===== config.mk =====
export PLATFORM = ihp-sg13g2
export DESIGN_NAME = shifter_iter
export DESIGN_NICKNAME = d
export VERILOG_FILES = /design/src/rtl/shifter_pkg.sv /design/src/rtl/shifter_step.sv /design/src/rtl/shifter_iter.sv
export SDC_FILE = /design/constraint.sdc
export NUM_CORES = 1
export LEC_CHECK = 0
export BUFFER_PORTS_ARGS = -buffer_cell sg13g2_buf_2
export CAP_MARGIN = 10
export CORE_UTILIZATION = 62
export CTS_BUF_LIST = sg13g2_buf_16
export DETAILED_ROUTE_END_ITERATION = 12
export PLACE_DENSITY = 0.93
export SYNTH_ARGS = -nofsm -noshare
export SYNTH_HDL_FRONTEND = slang
export SYNTH_HIERARCHICAL = 1
export SYNTH_SLANG_ARGS = --single-unit

===== constraint.sdc =====
create_clock -name clk -period 3 [get_ports clk]
set_clock_uncertainty 0.05 [all_clocks]
set_input_delay 0.75 -clock clk [delete_from_list [all_inputs] [get_ports clk]]
set_output_delay 0.75 -clock clk [all_outputs]
set_load 0.05 [all_outputs]

===== src/rtl/shifter_pkg.sv =====
// Shared definitions for the iterative shift/rotate unit.
//   op_e    : operation encodings on the 3-bit op field (101-111 are illegal)
//   state_e : controller states
package shifter_pkg;

   typedef enum logic [2:0] {
      OP_ROL = 3'b000,
      OP_ROR = 3'b001,
      OP_SLL = 3'b010,
      OP_SRA = 3'b011,
      OP_SRL = 3'b100
   } op_e;

   typedef enum logic [1:0] {
      S_IDLE  = 2'b00,
      S_SHIFT = 2'b01,
      S_DONE  = 2'b10
   } state_e;

   function automatic logic op_is_illegal(input logic [2:0] op);
      return (op > OP_SRL);
   endfunction

endpackage


===== src/rtl/shifter_step.sv =====
// One power-of-two shift/rotate step, purely combinational.
// Ports:
//   i_data [WIDTH]  operand
//   i_op   [3]      operation (illegal encodings rotate left)
//   i_k    [AMT_W]  step exponent; shift distance is 2**i_k (always < WIDTH)
//   o_data [WIDTH]  shifted result
import shifter_pkg::*;

module shifter_step #(
   parameter int WIDTH = 16
) (
   input  logic [WIDTH-1:0]         i_data,
   input  logic [2:0]               i_op,
   input  logic [$clog2(WIDTH)-1:0] i_k,
   output logic [WIDTH-1:0]         o_data
);

   localparam int AMT_W = $clog2(WIDTH);
   localparam logic [AMT_W:0] W_LEN = (AMT_W+1)'(WIDTH);

   logic [AMT_W-1:0] w_sh;
   logic [AMT_W:0]   w_rsh;
   logic [WIDTH-1:0] w_rol;
   logic [WIDTH-1:0] w_ror;

   // i_k never exceeds AMT_W-1, so the distance is at most WIDTH/2 and
   // WIDTH - distance is never zero or WIDTH for the rotate complements.
   assign w_sh  = AMT_W'(1) << i_k;
   assign w_rsh = W_LEN - {1'b0, w_sh};
   assign w_rol = (i_data << w_sh) | (i_data >> w_rsh);
   assign w_ror = (i_data >> w_sh) | (i_data << w_rsh);

   always_comb begin
      o_data = w_rol;
      case (i_op)
         OP_ROL:  o_data = w_rol;
         OP_ROR:  o_data = w_ror;
         OP_SLL:  o_data = i_data << w_sh;
         OP_SRA:  o_data = $signed(i_data) >>> w_sh;
         OP_SRL:  o_data = i_data >> w_sh;
         default: o_data = w_rol;
      endcase
   end

endmodule


===== src/rtl/shifter_iter.sv =====
// Multi-cycle shift/rotate unit: one power-of-two step per cycle, largest
// remaining step first. Latency from accept to done is 1 + popcount(amt).
// Optional macro SHIFTER_ITER_ERR_EN adds o_err and makes illegal ops finish
// immediately with the operand unchanged; otherwise illegal ops rotate left.
// Ports:
//   clk, rst_n      clock (rising edge), async active-low reset
//   i_start         request, accepted when o_ready=1
//   i_in [WIDTH]    operand
//   i_op [3]        000 ROL, 001 ROR, 010 SLL, 011 SRA, 100 SRL
//   i_amt [AMT_W]   shift amount
//   i_abort         cancel an in-flight shift
//   o_ready         can accept i_start this cycle
//   o_done          one-cycle result-valid pulse
//   o_out [WIDTH]   result, held until the next accepted start completes
//   o_err           (SHIFTER_ITER_ERR_EN only) illegal op, valid with o_done
//
// state   | meaning
// S_IDLE  | waiting for start
// S_SHIFT | applying one step per cycle until rem is zero
// S_DONE  | result valid, done pulse; may accept the next start
import shifter_pkg::*;

module shifter_iter #(
   parameter int WIDTH = 16
) (
   input  logic                     clk,
   input  logic                     rst_n,
   input  logic                     i_start,
   input  logic [WIDTH-1:0]         i_in,
   input  logic [2:0]               i_op,
   input  logic [$clog2(WIDTH)-1:0] i_amt,
   input  logic                     i_abort,
   output logic                     o_ready,
   output logic                     o_done,
`ifdef SHIFTER_ITER_ERR_EN
   output logic                     o_err,
`endif
   output logic [WIDTH-1:0]         o_out
);

   localparam int AMT_W = $clog2(WIDTH);

   state_e           r_state;
   state_e           w_state_nxt;
   logic [WIDTH-1:0] r_acc;
   logic [AMT_W-1:0] r_rem;
   logic [2:0]       r_op;
   logic [WIDTH-1:0] r_out;

   logic [AMT_W-1:0] w_k;
   logic [AMT_W-1:0] w_rem_nxt;
   logic [WIDTH-1:0] w_step;
   logic             w_accept;
   logic             w_step_en;
   logic             w_illegal;

`ifdef SHIFTER_ITER_ERR_EN
   logic r_err;
   assign w_illegal = op_is_illegal(i_op);
   assign o_err     = r_err & (r_state == S_DONE);
`else
   assign w_illegal = 1'b0;
`endif

   // Highest set bit of the remaining amount picks this cycle's step.
   always_comb begin
      w_k = '0;
      for (int i = 0; i < AMT_W; i++) begin
         if (r_rem[i]) w_k = AMT_W'(i);
      end
   end

   assign w_rem_nxt = r_rem & ~(AMT_W'(1) << w_k);

   shifter_step #(.WIDTH(WIDTH)) u_step (
      .i_data (r_acc),
      .i_op   (r_op),
      .i_k    (w_k),
      .o_data (w_step)
   );

   always_ff @(posedge clk or negedge rst_n) begin
      if (!rst_n) r_state <= S_IDLE;
      else        r_state <= w_state_nxt;
   end

   always_comb begin
      w_state_nxt = r_state;
      w_accept    = 1'b0;
      w_step_en   = 1'b0;
      o_ready     = 1'b0;
      o_done      = 1'b0;
      case (r_state)
         S_IDLE, S_DONE: begin
            o_ready = 1'b1;
            o_done  = (r_state == S_DONE);
            // start beats abort here; abort only matters while shifting
            if (i_start) begin
               w_accept    = 1'b1;
               w_state_nxt = (w_illegal || i_amt == '0) ? S_DONE : S_SHIFT;
            end else begin
               w_state_nxt = S_IDLE;
            end
         end
         S_SHIFT: begin
            if (i_abort) begin
               w_state_nxt = S_IDLE;
            end else begin
               w_step_en = 1'b1;
               if (w_rem_nxt == '0) w_state_nxt = S_DONE;
            end
         end
         default: w_state_nxt = S_IDLE;
      endcase
   end

   always_ff @(posedge clk or negedge rst_n) begin
      if (!rst_n) begin
         r_acc <= '0;
         r_rem <= '0;
         r_op  <= '0;
         r_out <= '0;
`ifdef SHIFTER_ITER_ERR_EN
         r_err <= 1'b0;
`endif
      end else if (w_accept) begin
         r_acc <= i_in;
         r_rem <= i_amt;
         r_op  <= i_op;
         if (w_state_nxt == S_DONE) r_out <= i_in;
`ifdef SHIFTER_ITER_ERR_EN
         r_err <= w_illegal;
`endif
      end else if (w_step_en) begin
         r_acc <= w_step;
         r_rem <= w_rem_nxt;
         if (w_rem_nxt == '0) r_out <= w_step;
      end
   end

   assign o_out = r_out;

endmodule


== After elaboration in Yosys (flattened, before gate mapping) ==
Index checks and enable logic that the tools add are counted.

* Register bits: 41
* Input bits: 27
* Output and inout bits: 18
* Logic and storage cells: 54

* $add $sub $neg: 1
* Equal/unequal tests: 8
* Shifts and indexed selects: 6
* Mux-type cells: 23
* Bitwise operators: 4
* Reduce and logical (&&, ||, !) cells: 7

{| class="wikitable"
|+ Operator list
! cell !! count
|-
| 2-to-1 mux 16 bit || 6
|-
| one-hot mux 16 bit (4 select lines) || 1
|-
| bitwise OR 16 bit || 2
|-
| << shifter 16 x 4 -> 16 bit || 1
|-
| << shifter 16 x 5 -> 16 bit || 1
|-
| >> shifter 16 x 4 -> 16 bit || 1
|-
| >> shifter 16 x 5 -> 16 bit || 1
|-
| >>> shifter 16 x 4 -> 16 bit || 1
|-
| 2-to-1 mux 2 bit || 6
|-
| zero test 4 bit || 2
|-
| 2-to-1 mux 4 bit || 2
|-
| 2-to-1 mux 1 bit || 7
|-
| equality test 3 x 2 -> 1 bit (second input constant) || 2
|-
| subtractor 5 x 4 -> 5 bit (first input constant) || 1
|-
| bitwise AND 4 bit || 1
|-
| equality test 2 bit (second input constant) || 2
|-
| inverter 4 bit || 1
|-
| one-hot mux 2 bit (2 select lines) || 1
|-
| nonzero test 2 bit || 2
|-
| << shifter 1 x 2 -> 4 bit (first input constant) || 1
|-
| equality test 3 x 1 -> 1 bit (second input constant) || 1
|-
| equality test 3 bit (second input constant) || 1
|-
| AND reduction 3 bit || 1
|-
| equality test 2 x 1 -> 1 bit (second input constant) || 1
|-
| 3 further kinds || 3
|}

== Longest topological paths before layout ==
Gate-level depths: netlist (run 1).

* Depth in word-level cells: 13
* Depth in mapped cells: 12
* Depth with buffers taken out: 9

== By module ==
The synthesis (run 1) kept the hierarchy.

{| class="wikitable"
|+ Modules (own cells, without submodules)
! module !! instances !! cells each !! area each (um2) !! sequential area each (um2)
|-
| shifter_iter || 1 || 135 || 3432.8 || 2008.5
|-
| shifter_step || 1 || 281 || 2833.7 || 0.0
|}

== Worst setup path after synthesis (run 1) ==
OpenSTA, ideal clock, no wires.

* Kind: in2reg
* From: input port i_start
* To: register r_out[0], in the netlist o_out[0]
* Library setup time: 123 ps
* Arrival time: 1446 ps
* Data required time: 2827 ps
* Path slack: 1380 ps
* Cell stages on the path: 7
* Path buffers: 3
* Cell sequence: nor2b_2 buf_8 and2_1 a221oi_1 buf_8 buf_16 mux2_1

* Cells in the longest elaborated chain, start to end: 5
* Elaborated cells between the ends (all ways): 10
* Classes of those cells: 2 x eq/ne; 5 x mux; 3 x reduce/logical

{| class="wikitable"
|+ Ends and longest elaborated chain
! item !! line !! source
|-
| start, declared || shifter_iter.sv:28 || <nowiki>input logic i_start,</nowiki>
|-
| 2-to-1 mux 2 bit || shifter_iter.sv:98 || <nowiki>if (i_start) begin</nowiki>
|-
| one-hot mux 2 bit (2 select lines) || shifter_iter.sv:93 || <nowiki>case (r_state)</nowiki>
|-
| equality test 2 bit || shifter_iter.sv:130 || <nowiki>if (w_state_nxt == S_DONE) r_out <= i_in;</nowiki>
|-
| inequality test 2 x 1 -> 1 bit (no line) || - ||
|-
| AND reduction 3 bit (no line) || - ||
|-
| end signal, assigned || shifter_iter.sv:130 ||
|-
| end signal, assigned || shifter_iter.sv:137 || <nowiki>if (w_rem_nxt == '0) r_out <= w_step;</nowiki>
|-
| end, declared || shifter_iter.sv:48 || <nowiki>logic [WIDTH-1:0] r_out;</nowiki>
|}

Several ways; a longest one is shown, not always the timed one.
A chain may end at the register's enable or synchronous reset.

== Worst setup path in the final report (run 1) ==
* From: register r_rem[2]
* To: register r_out[8], in the netlist o_out[8]

* Elaborated cells between the ends (all ways): 25
* Classes of those cells: 1 x add/sub; 2 x eq/ne; 6 x shift; 9 x mux; 4 x bitwise; 3 x reduce/logical

{| class="wikitable"
|+ RTL lines
! item !! line !! source
|-
| start, declared || shifter_iter.sv:46 || <nowiki>logic [AMT_W-1:0] r_rem;</nowiki>
|-
| start signal, assigned || shifter_iter.sv:128 || <nowiki>r_rem <= i_amt;</nowiki>
|-
| start signal, assigned || shifter_iter.sv:136 || <nowiki>r_rem <= w_rem_nxt;</nowiki>
|-
| 2-to-1 mux 2 bit (*) (2 in a row) || shifter_iter.sv:69 || <nowiki>if (r_rem[i]) w_k = AMT_W'(i);</nowiki>
|-
| named net w_k[1] || shifter_iter.sv:50 || <nowiki>logic [AMT_W-1:0] w_k;</nowiki>
|-
| << shifter 1 x 2 -> 4 bit (*) || shifter_step.sv:28 || <nowiki>assign w_sh = AMT_W'(1) << i_k;</nowiki>
|-
| subtractor 5 x 4 -> 5 bit || shifter_step.sv:29 || <nowiki>assign w_rsh = W_LEN - {1'b0, w_sh};</nowiki>
|-
| >> shifter 16 x 5 -> 16 bit / << shifter 16 x 5 -> 16 bit (equally long branches) || shifter_step.sv:30, shifter_step.sv:31 ||
|-
| bitwise OR 16 bit (on tied branches) || shifter_step.sv:30, shifter_step.sv:31 ||
|-
| one-hot mux 16 bit (4 select lines) (*) || shifter_step.sv:35 || <nowiki>case (i_op)</nowiki>
|-
| named net w_step[8] || shifter_iter.sv:52 || <nowiki>logic [WIDTH-1:0] w_step;</nowiki>
|-
| 2-to-1 mux 16 bit (*) || shifter_iter.sv:137 ||
|-
| 2-to-1 mux 16 bit (*) || shifter_iter.sv:134 || <nowiki>end else if (w_step_en) begin</nowiki>
|-
| 2-to-1 mux 16 bit (*) || shifter_iter.sv:126 || <nowiki>end else if (w_accept) begin</nowiki>
|}

Mark *: on every way through the listed nets, which the timed path passes. The rest lies on a longest branch. The select of a mux whose other input is x is not followed.

==> results of run 1 <==
critical path: stages, from the launching register on:
cell and delay [ns]:
dfrbpq_1 0.24, or2_1 0.24, buf_1 0.18, buf_1 0.17, buf_1 0.17, or2_1 0.16, a221oi_1 0.17, nor2b_1 0.07
o21ai_1 0.11, nand3_1 0.11, mux2_1 0.15, mux2_1 0.12
final timing paths:
check | from | end | slack [ns] | cells past startpoint
min in group asynchronous | rst_n | r_rem[1] | 0.78 | 1
max in group asynchronous | rst_n | r_acc[10] | 1.37 | 4
max | r_rem[2] | o_out[8] | 0.93 | 11
min reg2reg | o_out[14] | o_out[14] | 0.27 | 1
max reg2reg | r_rem[2] | o_out[8] | 0.93 | 11
min | o_out[14] | o_out[14] | 0.27 | 1
sequential cells by signal, indices dropped and copies added (netlist names):
signal,count
o_out,16
r_acc,16
r_rem,4
r_op,3
r_state,2
kinds of logic (layout without fill, tap and decap cells):
kind of cell | Yosys count | count (layout) | share of synthesized area [%]
AO/OA/AOI/OAI | 99 | 99 | 16.1
XOR/XNOR | 1 | 1 | 0.232
buffers and inverters | 47 | 113 | 9.03
flip-flops | 41 | 41 | 32.1
multiplexers | 58 | 58 | 17.7
other | 1 | 14 | 0.116
AND/OR/NAND/NOR | 169 | 169 | 24.7
power groups by stage:
| stage | logic (uW) | clock network [uW] | registers (uW) |
|---|---|---|---|
| 2_1_floorplan | 1050 | 0 | 1360 |
| 3_3_place_gp | 1410 | 0 | 1250 |
| 3_5_place_dp | 1450 | 0 | 1270 |
| 4_1_cts | 1480 | 632 | 1260 |
| 5_1_grt | 1630 | 656 | 1290 |
| 6_report | 1520 | 630 | 1270 |
per-layer routing:
layer | vias up | track usage [%] | wire length [um]
Metal4 | 33 | 1.73 | 1890
Metal5 | - | 0 | 159
Metal1 | 1661 | - | -
Metal2 | 1590 | 29.6 | 6970
Metal3 | 347 | 15.5 | 5880
cells in the final DEF (no fill, tap or decap), types with 10 or more instances in the layout:
master,n
mux2_1,55
buf_2,44
o21ai_1,42
dfrbpq_1,41
buf_1,39
nand2_1,32
a21oi_1,27
nand3_1,24
nor2_1,23
inv_1,20
nand2b_1,16
tielo,14
nor3_1,13
nor2b_1,11
a221oi_1,10
a22oi_1,10
through the flow:
stage,area [um2],setup WS (ns)
6_report,7000,0.934
3_3_place_gp,6560,0.979
2_1_floorplan,6360,1.38
5_1_grt,7000,0.809
4_1_cts,7000,0.969
3_5_place_dp,6560,0.902
layout make-up:
type | count | area, um2
clock buffers | 9 | 408
tie cells | 14 | 102
repair buffers | 83 | 682
clock inverters | 7 | 38.1
fillers | 440 | 2810
multi-input cells | 327 | 3690
inverters | 14 | 78.0
flip-flops and latches | 41 | 2010
==> flow_summary_export.csv, run 1 <==
group,metric,value,unit
outcome,status,"completed",
power,power,3410,uW
detailed_routing,wl,14.9,mm
yosys,ys_warn_count,4,
yosys,synth_cells,416,
detailed_routing,postRouteAntennaNets,0,
timing,drv_fanout,0,
power,p_comb_share,44.5,%
floorplanning,core,9810,um2
floorplanning,start_util,63.9,%
power,ir_drop,6010,uV
grt,grt_pass1_vias,3387,
detailed_routing,firstDrtPassIters,4,
power,power.internal,2150,uW
detailed_routing,first_iter_violations,476,
placement,dp_hpwl,11.0,mm
yosys,yosys_most_used_dff,"dfrbpq_1",
timing,rsz0062_at_grt,"false",
timing,relSlewSlack,78.0,%
placement,placed_cells,479,
yosys,ys_top_cells_by_area,"dfrbpq_1 (32%), mux2_1 (16%), o21ai_1 (6.1%)",
floorplanning,pin_count,45,
grt,antenna_found_initial,0,
power,swShare,37.0,%
clocking,clock_path_buffers,2,
final_layout,n_antenna_cell,0,
final_layout,area_growth,11.7,%
final_layout,drive_above_1_share,13.5,%
yosys,yosysUniqueCellTypes,38,
timing,finalSetupViolations,0,
power,leakagePower,0.228,uW
yosys,synth_most_common_cell,"mux2_1",
yosys,yosysTopAreaCellShare,32.1,%
timing,whs,0.268,ns
timing,worst_slew_pin_slew,0.551,ns
floorplanning,die_y,136,um
clocking,ctsResizeCount,0,
timing,setup_tns,0,ns
yosys,seq_area_frac_synth,32.1,%
yosys,syn_area,6270,um2
power,seqPwrFrac,37.1,%
detailed_routing,avgViaCountPerCell,7.34,
floorplanning,die_x,136,um
power,power.switching,1260,uW
final_layout,fin_util,71.4,%
final_layout,nets,517,
worst_setup_path,worstPathMaxFanout,8,
detailed_routing,wl_per_cell,30.1,um
worst_setup_path,worstPathRequired,2.99,ns
placement,gp_congestion,0.538,
worst_setup_path,crit_arrival,2.06,ns
floorplanning,taps,0,
grt,grt_pass1_wl,23.1,mm
flow_run,drv_cap,0,
yosys,yosys-top-cells-count,"mux2_1 (55), o21ai_1 (42), dfrbpq_1 (41), nand2_1 (32), a21oi_1 (27)",
floorplanning,dieArea,18400,um2
yosys,avgSynthCellArea,15.1,um2
power,clkPwrFrac,18.4,%
timing,timing.final.crit_share,68.9,%
placement,io_buffers,44,
clocking,hold_buffers,0,
worst_setup_path,crit_type,"flop to flop",
worst_setup_path,end_kind,"flop",
clocking,cts_num_sinks,41,
worst_hold_path,hp-class,"flop to flop",
clocking,htreeDepth,3,
clocking,cts_buffers,9,
worst_setup_path,start_kind,"flop",
timing,max_freq,0.484,GHz
final_layout,final_cells,495,
clocking,clk_pin_slew,0.02,ns
grt,grt_overflow,0,
grt,grt.total_usage,11.3,%
power,p_per_area,487,nW/um2
timing,period_minus_slack,2.07,ns
clocking,cts_setup_buffers,0,
detailed_routing,drc,0,
yosys,synth_largest_area_cell,"dfrbpq_1",
yosys,synth_seq_cells,41,
grt,grt_start_max_net_pins,28,
clocking,clock_latency,0.16,ns
timing,hold_viol,0,
clocking,root_buffer,"buf_16",
timing,slew_violations,0,
clocking,cts_tree,"built",
detailed_routing,via_count,3631,
floorplanning,rows,26,
Power figures use the tool's default switching activity.
==> run 2, diff against run 1 <==
--- a/config.mk
+++ b/config.mk
@@ -7,10 +7,10 @@
 export LEC_CHECK = 0
 export BUFFER_PORTS_ARGS = -buffer_cell sg13g2_buf_2
 export CAP_MARGIN = 10
-export CORE_UTILIZATION = 62
+export CORE_UTILIZATION = 54
 export CTS_BUF_LIST = sg13g2_buf_16
 export DETAILED_ROUTE_END_ITERATION = 12
-export PLACE_DENSITY = 0.93
+export PLACE_DENSITY = 0.86
 export SYNTH_ARGS = -nofsm -noshare
 export SYNTH_HDL_FRONTEND = slang
 export SYNTH_HIERARCHICAL = 1
==> constraint.sdc (replaced) <==
create_clock -name clk -period 1.87 [get_ports clk]
set_clock_uncertainty 0.05 [all_clocks]
set_input_delay 0.4675 -clock clk [delete_from_list [all_inputs] [get_ports clk]]
set_output_delay 0.4675 -clock clk [all_outputs]
set_load 0.05 [all_outputs]
==> run 2 against run 1 <==
  * Power grew 63%
  * Via count rose by 0.33%
  * Clock power rose by 59%
  * Sequential power grew 61%
  * Core utilization decreased by 8.0 points
  * Die area grew 11%
  * Register-to-register slack lost 0.85 ns
==> flow_summary_export.csv, run 2 (synthesized netlist as in run 1, its figures left out) <==
group,metric,value,unit
timing,drv_fanout,0,
grt,grt_pass1_vias,3487,
grt,antenna_found_initial,0,
timing,setup_tns,0,ns
floorplanning,dieArea,20400,um2
detailed_routing,wl_metal4,1.84,mm
timing,timing.final.crit_share,95.5,%
detailed_routing,postRouteAntennaNets,0,
grt,grt_pass1_wl,23.5,mm
clocking,cts_num_sinks,41,
timing,worst_slew_pin_slew,0.475,ns
placement,placed_cells,492,
clocking,cts_buffers,9,
grt,grt_overflow,0,
clocking,root_buffer,"buf_16",
clocking,cts_tree,"built",
final_layout,drive_above_1_share,16.7,%
clocking,htreeDepth,3,
timing,rsz0062_at_grt,"false",
worst_setup_path,end_kind,"flop",
placement,io_buffers,44,
timing,hold_viol,0,
power,power,5570,uW
floorplanning,core,11300,um2
timing,period_minus_slack,1.78,ns
detailed_routing,metal3_length,6.30,mm
floorplanning,die_y,143,um
clocking,clock_path_buffers,2,
timing,max_freq,0.560,GHz
timing,slew_violations,0,
placement,placed_area,6700,um2
worst_setup_path,crit_arrival,1.77,ns
clocking,clk_pin_slew,0.02,ns
placement,dp_hpwl,11.4,mm
final_layout,most-common-layout-cells,"mux2_1 (55), buf_2 (55), o21ai_1 (42)",
floorplanning,start_util,55.3,%
final_layout,n_antenna_cell,0,
grt,grt.total_usage,10.3,%
flow_run,drv_cap,0,
final_layout,nets,530,
worst_setup_path,crit_type,"flop to flop",
clocking,hold_buffers,0,
clocking,clock_latency,0.16,ns
worst_hold_path,hp-class,"flop to flop",
power,ir_drop,13500,uV
floorplanning,taps,0,
detailed_routing,metal2_length,7.06,mm
final_layout,finalInstanceArea,7170,um2
power,p_per_area,776,nW/um2
detailed_routing,drc,0,
detailed_routing,avgViaCountPerCell,7.17,
final_layout,final_cells,508,
grt,grt_start_max_net_pins,28,
placement,gp_congestion,0.566,
floorplanning,pin_count,45,
timing,relSlewSlack,81.0,%
detailed_routing,wl,15.3,mm
final_layout,area_growth,14.4,%
floorplanning,rows,28,
outcome,status,"completed",
worst_setup_path,worstPathRequired,1.86,ns
worst_setup_path,worstPathMaxFanout,8,
detailed_routing,via_count,3643,
timing,finalSetupViolations,0,
detailed_routing,first_iter_violations,420,
worst_setup_path,start_kind,"flop",
detailed_routing,firstDrtPassIters,5,
detailed_routing,wl_per_cell,30.1,um
floorplanning,die_x,143,um
power,leakagePower,0.311,uW
[run 2: path summary, 6_finish.rpt]
path,startpoint,to,slack [ns],depth (start not counted)
max,r_rem[2],o_out[5],0.09,11
max in group asynchronous,rst_n,r_op[1],0.84,3
min,o_out[9],o_out[9],0.26,1
min in group asynchronous,rst_n,r_state[1],0.43,1
max reg2reg,r_rem[2],o_out[5],0.09,11
min reg2reg,o_out[9],o_out[9],0.26,1
[run 2: cell type report]
cell class                 instances  area [um2]
inverter                          14        78.0
timing repair buffer              96         836
multi-input combinational        327        3700
clock inverter                     7        38.1
tie                               14         102
clock buffer                       9         408
sequential                        41        2010
fill                             561        4160
[run 2: through the flow]
stage / utilization (%) / hold WS [ns] / setup WS [ns]
after CTS: 63.1 / 0.268 / 0.0697
after floorplan: - / 0.238 / 0.434
final: 63.3 / 0.265 / 0.0850
after global placement: 59.2 / 0.258 / 0.187
after detailed placement: 59.2 / 0.259 / 0.110
after global routing: 63.3 / 0.282 / 0.0240
[run 2: power breakdown]
part	switching (uW)	total [uW]	internal, uW
registers	323	2050	1720
clock network	289	999	710
logic	1440	2520	1080
[run 2: repair_timing]
action / 4_1_cts / 5_1_grt
setup buffers: 0 / 0
gates resized for setup: 0 / 7
setup endpoints to repair: 0 / 12
[run 2: routing by layer]
metal,global-route usage (%),share of wire [%],up-vias
Metal1,-,-,1688
Metal2,26.7,46,1649
Metal3,15.3,41,286
Metal4,0.551,12,20
Metal5,0,0.71,-
[run 2: critical path: stages (launching register included)]
cell and delay, ns:
dfrbpq_2 0.21, inv_1 0.04, a21o_2 0.18, buf_2 0.12, buf_2 0.10, nand2b_1 0.15, nand3_1 0.08, nand3_1 0.14
a221oi_1 0.26, a21o_1 0.13, mux2_1 0.11, mux2_1 0.10
